File: src/rtl/serial_subtractor_if.sv
// Operand/result bundle for serial_subtractor.
//   start, a, b, bin : request and operands, driven by the master
//   busy, done       : progress flags, driven by the subtractor
//   diff, bout, ovf  : result, borrow-out and signed overflow, driven by the subtractor
interface serial_subtractor_if #(
  parameter int unsigned WIDTH = 8
) ();
  logic             start;
  logic [WIDTH-1:0] a;
  logic [WIDTH-1:0] b;
  logic             bin;
  logic             busy;
  logic             done;
  logic [WIDTH-1:0] diff;
  logic             bout;
  logic             ovf;

  modport master (
    output start, a, b, bin,
    input  busy, done, diff, bout, ovf
  );

  modport slave (
    input  start, a, b, bin,
    output busy, done, diff, bout, ovf
  );
endinterface

File: src/rtl/serial_subtractor.sv
// Bit-serial subtractor: diff = a - b - bin (mod 2^WIDTH), one bit per cycle, LSB first.
//   clk   : rising-edge clock
//   rst_n : asynchronous active-low reset
//   bus   : serial_subtractor_if slave (start/a/b/bin in; busy/done/diff/bout/ovf out)
// A start in IDLE or DONE latches the operands; WIDTH RUN cycles later the result,
// borrow-out and overflow update together and done pulses for one cycle.
module serial_subtractor #(
  parameter int unsigned WIDTH = 8
) (
  input logic                clk,
  input logic                rst_n,
  serial_subtractor_if.slave bus
);

  localparam int unsigned CntW = (WIDTH > 1) ? $clog2(WIDTH) : 1;

  typedef enum logic [1:0] {StIdle, StRun, StDone} state_e;

  state_e           state_q, state_d;
  logic [WIDTH-1:0] a_q, a_d;
  logic [WIDTH-1:0] b_q, b_d;
  logic [WIDTH-1:0] res_q, res_d;
  logic [WIDTH-1:0] diff_q, diff_d;
  logic             borrow_q, borrow_d;
  logic             bout_q, bout_d;
  logic             ovf_q, ovf_d;
  logic [CntW-1:0]  cnt_q, cnt_d;

  logic d_bit;
  logic borrow_nxt;
  logic last;

  // Full subtractor on the current LSBs of the operand shift registers.
  assign d_bit      = a_q[0] ^ b_q[0] ^ borrow_q;
  assign borrow_nxt = (~a_q[0] & b_q[0]) | (~(a_q[0] ^ b_q[0]) & borrow_q);
  assign last       = (cnt_q == CntW'(WIDTH - 1));

  always_comb begin
    state_d  = state_q;
    a_d      = a_q;
    b_d      = b_q;
    res_d    = res_q;
    diff_d   = diff_q;
    borrow_d = borrow_q;
    bout_d   = bout_q;
    ovf_d    = ovf_q;
    cnt_d    = cnt_q;

    case (state_q)
      StIdle, StDone: begin
        if (bus.start) begin
          a_d      = bus.a;
          b_d      = bus.b;
          borrow_d = bus.bin;
          res_d    = '0;
          cnt_d    = '0;
          state_d  = StRun;
        end else begin
          state_d  = StIdle;
        end
      end
      StRun: begin
        a_d      = a_q >> 1;
        b_d      = b_q >> 1;
        res_d    = {d_bit, res_q[WIDTH-1:1]};
        borrow_d = borrow_nxt;
        cnt_d    = cnt_q + CntW'(1);
        if (last) begin
          state_d = StDone;
          diff_d  = {d_bit, res_q[WIDTH-1:1]};
          bout_d  = borrow_nxt;
          // On the last bit a_q[0]/b_q[0] hold the original operand MSBs.
          ovf_d   = (a_q[0] != b_q[0]) && (d_bit != a_q[0]);
        end
      end
      default: state_d = StIdle;
    endcase
  end

  always_ff @(posedge clk or negedge rst_n) begin
    if (!rst_n) begin
      state_q  <= StIdle;
      a_q      <= '0;
      b_q      <= '0;
      res_q    <= '0;
      diff_q   <= '0;
      borrow_q <= 1'b0;
      bout_q   <= 1'b0;
      ovf_q    <= 1'b0;
      cnt_q    <= '0;
    end else begin
      state_q  <= state_d;
      a_q      <= a_d;
      b_q      <= b_d;
      res_q    <= res_d;
      diff_q   <= diff_d;
      borrow_q <= borrow_d;
      bout_q   <= bout_d;
      ovf_q    <= ovf_d;
      cnt_q    <= cnt_d;
    end
  end

  assign bus.busy = (state_q == StRun);
  assign bus.done = (state_q == StDone);
  assign bus.diff = diff_q;
  assign bus.bout = bout_q;
  assign bus.ovf  = ovf_q;

endmodule
File: src/flat_wrapper.sv
// flat-port wrapper written by rule: the top's interface ports become plain ports
module serial_subtractor_flat 
#(
  parameter int unsigned WIDTH = 8
)
  (clk, rst_n, bus_start, bus_a, bus_b, bus_bin, bus_busy, bus_done, bus_diff, bus_bout, bus_ovf);
  serial_subtractor_if #(.WIDTH(WIDTH)) bus_i ();
  input logic clk;
  input logic rst_n;
  input wire logic [$bits(bus_i.start)-1:0] bus_start;
  input wire logic [$bits(bus_i.a)-1:0] bus_a;
  input wire logic [$bits(bus_i.b)-1:0] bus_b;
  input wire logic [$bits(bus_i.bin)-1:0] bus_bin;
  output wire logic [$bits(bus_i.busy)-1:0] bus_busy;
  output wire logic [$bits(bus_i.done)-1:0] bus_done;
  output wire logic [$bits(bus_i.diff)-1:0] bus_diff;
  output wire logic [$bits(bus_i.bout)-1:0] bus_bout;
  output wire logic [$bits(bus_i.ovf)-1:0] bus_ovf;
  assign bus_i.start = bus_start;
  assign bus_i.a = bus_a;
  assign bus_i.b = bus_b;
  assign bus_i.bin = bus_bin;
  assign bus_busy = bus_i.busy;
  assign bus_done = bus_i.done;
  assign bus_diff = bus_i.diff;
  assign bus_bout = bus_i.bout;
  assign bus_ovf = bus_i.ovf;
  serial_subtractor #(.WIDTH(WIDTH)) u_core (.clk(clk), .rst_n(rst_n), .bus(bus_i));
endmodule
File: config.mk
export PLATFORM = ihp-sg13g2
export DESIGN_NAME = serial_subtractor_flat
export DESIGN_NICKNAME = d
export VERILOG_FILES = /design/src/rtl/serial_subtractor_if.sv /design/src/rtl/serial_subtractor.sv /design/src/flat_wrapper.sv
export SDC_FILE = /design/constraint.sdc
export NUM_CORES = 1
export LEC_CHECK = 0
export BUFFER_PORTS_ARGS = -buffer_cell sg13g2_buf_2
export CAP_MARGIN = 30
export CORE_UTILIZATION = 40
export DETAILED_ROUTE_END_ITERATION = 6
export GPL_ROUTABILITY_DRIVEN = 0
export HOLD_SLACK_MARGIN = 0.08
export SLEW_MARGIN = 5
export SYNTH_ARGS = -nofsm -noshare
export SYNTH_HDL_FRONTEND = slang
export SYNTH_SLANG_ARGS = --single-unit
File: constraint.sdc
create_clock -name clk -period 0.9 [get_ports clk]
set_input_delay 0.18 -clock clk [delete_from_list [all_inputs] [get_ports clk]]
set_output_delay 0.18 -clock clk [all_outputs]
set_load 0.1 [all_outputs]
==> flow_summary.toml, run 1 <==
[synthesis]
synth_top_area_cell = "dfrbpq_1"
syn-cell-area_mm2 = 0.003195
synth-seq-cells = 39
synth_commonest_cells = "39 x dfrbpq_1, 18 x o21ai_1, 14 x nand2_1"
synth_area_per_cell_um2 = 20.61
netlist-cell-type-count = 25
synth_top_area_share_pct = 59.80
syn-num-nets = 175
post_synth_inst_count = 155
yosys-top-cells-area = "dfrbpq_1 60%, mux2_1 6.2%, o21ai_1 5.1%"
yosysSeqAreaShare_pct = 59.80
ys_warn_count = 1
synth_most_common_cell = "dfrbpq_1"
synth_ff_type = "dfrbpq_1"

[die]
fp.coreArea_mm2 = 0.007720
start_util_pct = 41.39
fp-row-count = 23
die_h_um = 124.4
tapcell.inserted = 0
ioPinCount = 32
die_area_mm2 = 0.01547
die_width_um = 124.4

[setup_path]
critPathMaxFanout = 3
critical_path.endpoint_type = "primary output"
regToRegStartpoint = "u_core.state_q[1]$_DFFE_PN0P_"
setup.worst_path.class = "reg2out"
reg2reg_to = "u_core.bus.diff[3]$_DFFE_PN0P_"
worstPathRequired_ns = 0.72
start_kind = "register"
cp.arrival_ns = 0.75
r2r_worst_path_depth = 6
regToRegSetupSlack_ns = -0.02

[clock_tree]
clock_tree.buffer_depth = 2
clockRootBuffer = "buf_4"
cts.sinks = 39
numCtsBuffers = 9
clkLatencyLatePin_ns = 0.22
clk_transition_reported_paths_ns = 0.04
cts.hold.buffers_added = 0
cts_htree_levels = 3
clock_tree_from_tritoncts = "done"

[timing]
fin_ws_ns = -0.02529
fmax_mhz = 1081
fin_crit_ns = 0.9253
final_min_period_over_clock_period_pct = 102.8
fin_worst_skew_ns = 0.003308
worst_slew_pin_slew_ns = 0.2210
slew_headroom_pct = 91.19
fin_hold_ws_ns = 0.1507
timing.final.hold_violations = 0
slew_violations = 0
number_of_max_fanout_violations_in_the_final_report = 0
timing.final.setup_violations = 9
rsz0062_at_grt = "yes"

[power]
pwr-share-comb_pct = 37.9
total_switching_power_uw = 2233
total_leakage_power_uw = 0.2641
worst_supply_voltage_drop_on_vdd_mv = 10.75
power.density_mw_per_mm2 = 1810
switching_part_of_the_total_power_pct = 31.64
post-layout-total-power_uw = 7056
sequentialPowerShare_pct = 51.4
cell_internal_pwr_uw = 4823
clock_power_share_pct = 10.7

[grt]
grt_antenna_before_repair = 0
grt_pass1_vias = 1377
grt_max_degree = 9
globalRouteOverflowTotal = 0
grt_pass1_wl_um = 8697
grt_util_all_layers_pct = 5.242

[min_path]
worstHoldEndpoint = "u_core.a_q[7]$_DFFE_PN0P_"
hold_path.class = "in2reg"
hold-path-cell-count = 3
worst_hold_start = "bus_a[7]"

[final_layout]
post-route-cell-area_mm2 = 0.003899
syn_to_final_growth_pct = 22.03
instances_no_fill = 218
drive_above_1_share_pct = 32.57
filler_cell_count = 445
antenna_cells_inserted = 0
post_layout_net_count = 239

[route]
post_dr_wirelength_cell_um = 24.95
drt-initial-drc-count = 51
route.vias.total = 1273
ant_nets = 0
viasPerCell = 5.839
routed_wirelength_um = 5440
post-route-drc-count = 0
drt-pass1-iter-count = 4

[placement]
placed_cells = 202
place.port_buffers = 31
dp_hpwl_um = 3974
placedInstanceArea_mm2 = 0.003598

[run_status]
failed_checks = "setup timing"
outcome = "finished with violations"

[job]
drv.max_cap_violation_count = 0
-- cells in the final DEF (no fill, tap or decap), drive strengths merged --
master   n
a21o     1
a21oi   11
a22oi   10
and2    10
and3     1
buf     71
dfrbpq  39
inv     11
mux2    15
nand2   15
nand2b   4
nand3    1
nor2     5
nor2b    4
o21ai   18
xnor2    1
xor2     1
-- flip-flops by register name, summed over array words and instances, names as in the netlist --
name and count:
u_core.a_q 8, u_core.b_q 8, u_core.borrow_q 1, u_core.bus.bout 1
u_core.bus.diff 8, u_core.bus.ovf 1, u_core.cnt_q 3, u_core.res_q 7
u_core.state_q 2
-- cell families after synthesis --
| family | after synthesis | share of synthesized area [%] |
|---|---|---|
| compound gates | 40 | 12.03 |
| buf+inv | 19 | 7.781 |
| flops | 39 | 59.80 |
| mux | 15 | 8.746 |
| simple gates | 40 | 10.73 |
| xor+xnor | 2 | 0.9087 |
-- critical path: stages, from the launching register on --
cell and delay, ns:
dfrbpq_1 0.18, nand2b_2 0.15, inv_8 0.04, buf_16 0.07
buf_16 0.08
-- power groups by stage --
stage,clock [uW],combinational [uW],sequential [uW]
detailed placement,0,2430,3650
CTS,778,2540,3620
global placement,0,2390,3620
floorplan,0,1270,4240
finish,753,2680,3630
global route,859,2880,3690
-- stage by stage --
step	util [%]	TNS, ns	setup WS (ns)
after floorplan	-	0	0.05186
final	50.51	-0.1258	-0.02529
after CTS	49.19	-0.03982	-0.03982
after global placement	46.60	-0.05971	-0.01505
after detailed placement	46.60	-0.2486	-0.03886
after global routing	50.51	-1.291	-0.08674
-- metal layers --
| layer | wire length (um) | track usage [%] | up-vias |
|---|---|---|---|
| Metal1 | - | - | 684 |
| Metal2 | 3266 | 13.96 | 579 |
| Metal5 | 0 | 0 | - |
| Metal3 | 2140 | 7.800 | 10 |
| Metal4 | 34 | 0 | 0 |
-- timing repair --
item | 4_1_cts | 5_1_grt
setup buffers | 3 | 3
gates cloned | 0 | 0
setup endpoints to repair | 2 | 34
pin swaps | 0 | 2
gates resized for setup | 5 | 14
-- how the worst max path moves through the flow --
stage                                       start                         to  slack [ns]  depth (start not counted)
CTS                 u_core.state_q[1]$_DFFE_PN0P_                   bus_busy       -0.04                          4
detailed placement                      bus_start  u_core.a_q[4]$_DFFE_PN0P_       -0.04                          7
global route        u_core.state_q[1]$_DFFE_PN0P_                   bus_busy       -0.09                          4
floorplan           u_core.state_q[1]$_DFFE_PN0P_  u_core.a_q[1]$_DFFE_PN0P_        0.05                          6
finish              u_core.state_q[1]$_DFFE_PN0P_                   bus_busy       -0.03                          4
global placement                        bus_start  u_core.a_q[6]$_DFFE_PN0P_       -0.02                          5
-- layout make-up --
cell class	count	area (um^2)	share of cell area [%]
repair buffers	62	734.8	18.85
clock inverters	1	5.443	0.1396
clock buffers	9	130.6	3.350
flip-flops and latches	39	1912	49.05
inverters	10	72.58	1.861
multi-input cells	97	1043	26.76
(Power assumes the default switching activity.)
==> run 2: changes to the inputs <==
Settings changed: SETUP_SLACK_MARGIN set to 0.2.
==> run 2 against run 1 <==
Effect of this change:
- the run still ends with setup timing unresolved
- critical path depth unchanged
- highest routed layer unchanged
- clock power increased by 11%
- via count increased by 7.2%
- global-route usage increased by 0.31 points
- register-to-register slack improved by 0.02 ns
- worst setup slack improved by 0.0095 ns
- critical endpoint unchanged
==> flow_summary.toml, run 2 (synthesis results as in run 1) <==
[setup_path]
worstSetupEndpoint = "bus_busy"
start_kind = "register"
worstPathRequired_ns = 0.72
start_point_of_the_critical_path = "u_core.state_q[1]$_DFFE_PN0P_"
regToRegStartpoint = "u_core.state_q[1]$_DFFE_PN0P_"
reg2reg_to = "u_core.res_q[7]$_DFFE_PN0P_"
r2r_worst_path_depth = 7
cp.arrival_ns = 0.74
regToRegSetupSlack_ns = 0
critical_path.endpoint_type = "primary output"
setup.worst_path.class = "reg2out"
critPathMaxFanout = 3

[power]
worst_supply_voltage_drop_on_vdd_mv = 6.447
pwr-share-comb_pct = 43.0
cell_internal_pwr_uw = 5619
total_switching_power_uw = 2425
clock_power_share_pct = 10.4
sequentialPowerShare_pct = 46.7
total_leakage_power_uw = 0.2459
post-layout-total-power_uw = 8044
switching_part_of_the_total_power_pct = 30.15
power.density_mw_per_mm2 = 1802

[route]
route.vias.total = 1365
drt-initial-drc-count = 67
routed_wirelength_um = 5782
drt-pass1-iter-count = 4
post_dr_wirelength_cell_um = 23.89
ant_nets = 0
viasPerCell = 5.640
post-route-drc-count = 0

[timing]
timing.final.hold_violations = 0
final_min_period_over_clock_period_pct = 101.7
slew_violations = 0
fin_worst_skew_ns = 0.007131
fin_crit_ns = 0.9157
fin_hold_ws_ns = 0.1452
worst_slew_pin_slew_ns = 0.2188
fin_ws_ns = -0.01575
slew_headroom_pct = 91.27
fmax_mhz = 1092
number_of_max_fanout_violations_in_the_final_report = 0
rsz0062_at_grt = "yes"
timing.final.setup_violations = 1

[grt]
grt_max_degree = 9
globalRouteOverflowTotal = 0
metal3_usage_pct = 7.159
global_route.usage.metal4_pct = 0.1220
grt_pass1_wl_um = 9403
grt_use_metal2_pct = 16.13
grt_pass1_vias = 1461
grt_antenna_before_repair = 0
grt_util_all_layers_pct = 5.551
top_usage_layer = "Metal2"

[die]
fp.coreArea_mm2 = 0.007720
start_util_pct = 41.39
ioPinCount = 32
die_area_mm2 = 0.01547
die_h_um = 124.4
tapcell.inserted = 0
die_width_um = 124.4
fp-row-count = 23

[final_layout]
layout_common_cells = "34 x buf_1, 30 x buf_2, 26 x dfrbpq_1"
syn_to_final_growth_pct = 39.69
filler_cell_count = 392
mostFrequentLayoutCell = "buf_1"
instances_no_fill = 242
drive_above_1_share_pct = 36.36
post-route-cell-area_mm2 = 0.004463
utilization_after_layout_pct = 57.81
antenna_cells_inserted = 0
post_layout_net_count = 258

[clock_tree]
clock_tree_from_tritoncts = "done"
clockRootBuffer = "buf_4"
clkLatencyLatePin_ns = 0.23
cts_htree_levels = 3
clock_tree.buffer_depth = 2
cts.sinks = 39
clk_transition_reported_paths_ns = 0.04
cts.hold.buffers_added = 0
numCtsBuffers = 9

[placement]
placed_cells = 201
dp_hpwl_um = 4072
place.port_buffers = 31
placedInstanceArea_mm2 = 0.003622

[job]
drv.max_cap_violation_count = 0

[run_status]
outcome = "finished with violations"
failed_checks = "setup timing"

[min_path]
hold_path.class = "in2reg"
## run 2: cell count changes in the layout (fill, tap and decap cells not counted)
cell	before	now
inv_2	0	1
buf_8	8	10
buf_1	12	34
nor2b_2	1	2
nor2b_1	3	2
inv_4	1	0
nand2_2	1	2
dfrbpq_2	1	13
buf_16	2	11
a21oi_2	0	1
nand2_1	14	13
a21oi_1	11	10
buf_2	39	30
dfrbpq_1	38	26
## run 2: area by class of cell
type                       count  area (um^2)  share of cell area (%)
clock buffer                  14        166.9                   3.740
timing repair buffer          81         1232                   27.60
multi-input combinational     97         1056                   23.66
clock inverter                 1        5.443                  0.1220
inverter                      10        68.95                   1.545
sequential                    39         1934                   43.33
## run 2: stage by stage
step	TNS (ns)	setup slack [ns]
finish	-0.01575	-0.01575
global route	-1.486	-0.08139
CTS	-0.05628	-0.03470
detailed placement	-0.9297	-0.07387
global placement	-0.3990	-0.04590
floorplan	0	0.1185
## run 2: metal layers
layer | wire [um] | up-vias | part of all wire, %
Metal3 | 2207 | 15 | 38
Metal4 | 102 | 0 | 1.8
Metal5 | 0 | - | 0
Metal1 | - | 730 | -
Metal2 | 3472 | 620 | 60
## run 2: worst min path at each step
stage                         startpoint                   endpoint  cells after the start
4_1_cts                         bus_b[7]  u_core.b_q[7]$_DFFE_PN0P_                      3
3_5_place_dp   u_core.a_q[2]$_DFFE_PN0P_  u_core.a_q[1]$_DFFE_PN0P_                      2
6_report                        bus_b[7]  u_core.b_q[7]$_DFFE_PN0P_                      3
3_3_place_gp   u_core.a_q[4]$_DFFE_PN0P_  u_core.a_q[3]$_DFFE_PN0P_                      2
5_1_grt                         bus_b[7]  u_core.b_q[7]$_DFFE_PN0P_                      3
2_1_floorplan  u_core.a_q[6]$_DFFE_PN0P_  u_core.a_q[5]$_DFFE_PN0P_                      2
## run 2: power by group through the flow
stage | clock network (uW) | logic (uW) | registers [uW]
floorplan | 0 | 1440 | 4250
global placement | 0 | 2400 | 3650
detailed placement | 0 | 2460 | 3670
CTS | 848 | 3360 | 3750
global route | 928 | 3670 | 3810
finish | 834 | 3460 | 3750
## run 2: repair_timing
item,in CTS,in global routing
setup buffers,20,6
resized for setup,52,5
pin swaps,6,2
setup endpoints to repair,50,51
## run 2: worst max-delay path, stage by stage, from the launching register on
cell,delay (ns)
dfrbpq_1,0.18
nand2b_2,0.15
inv_8,0.04
buf_16,0.07
buf_16,0.08
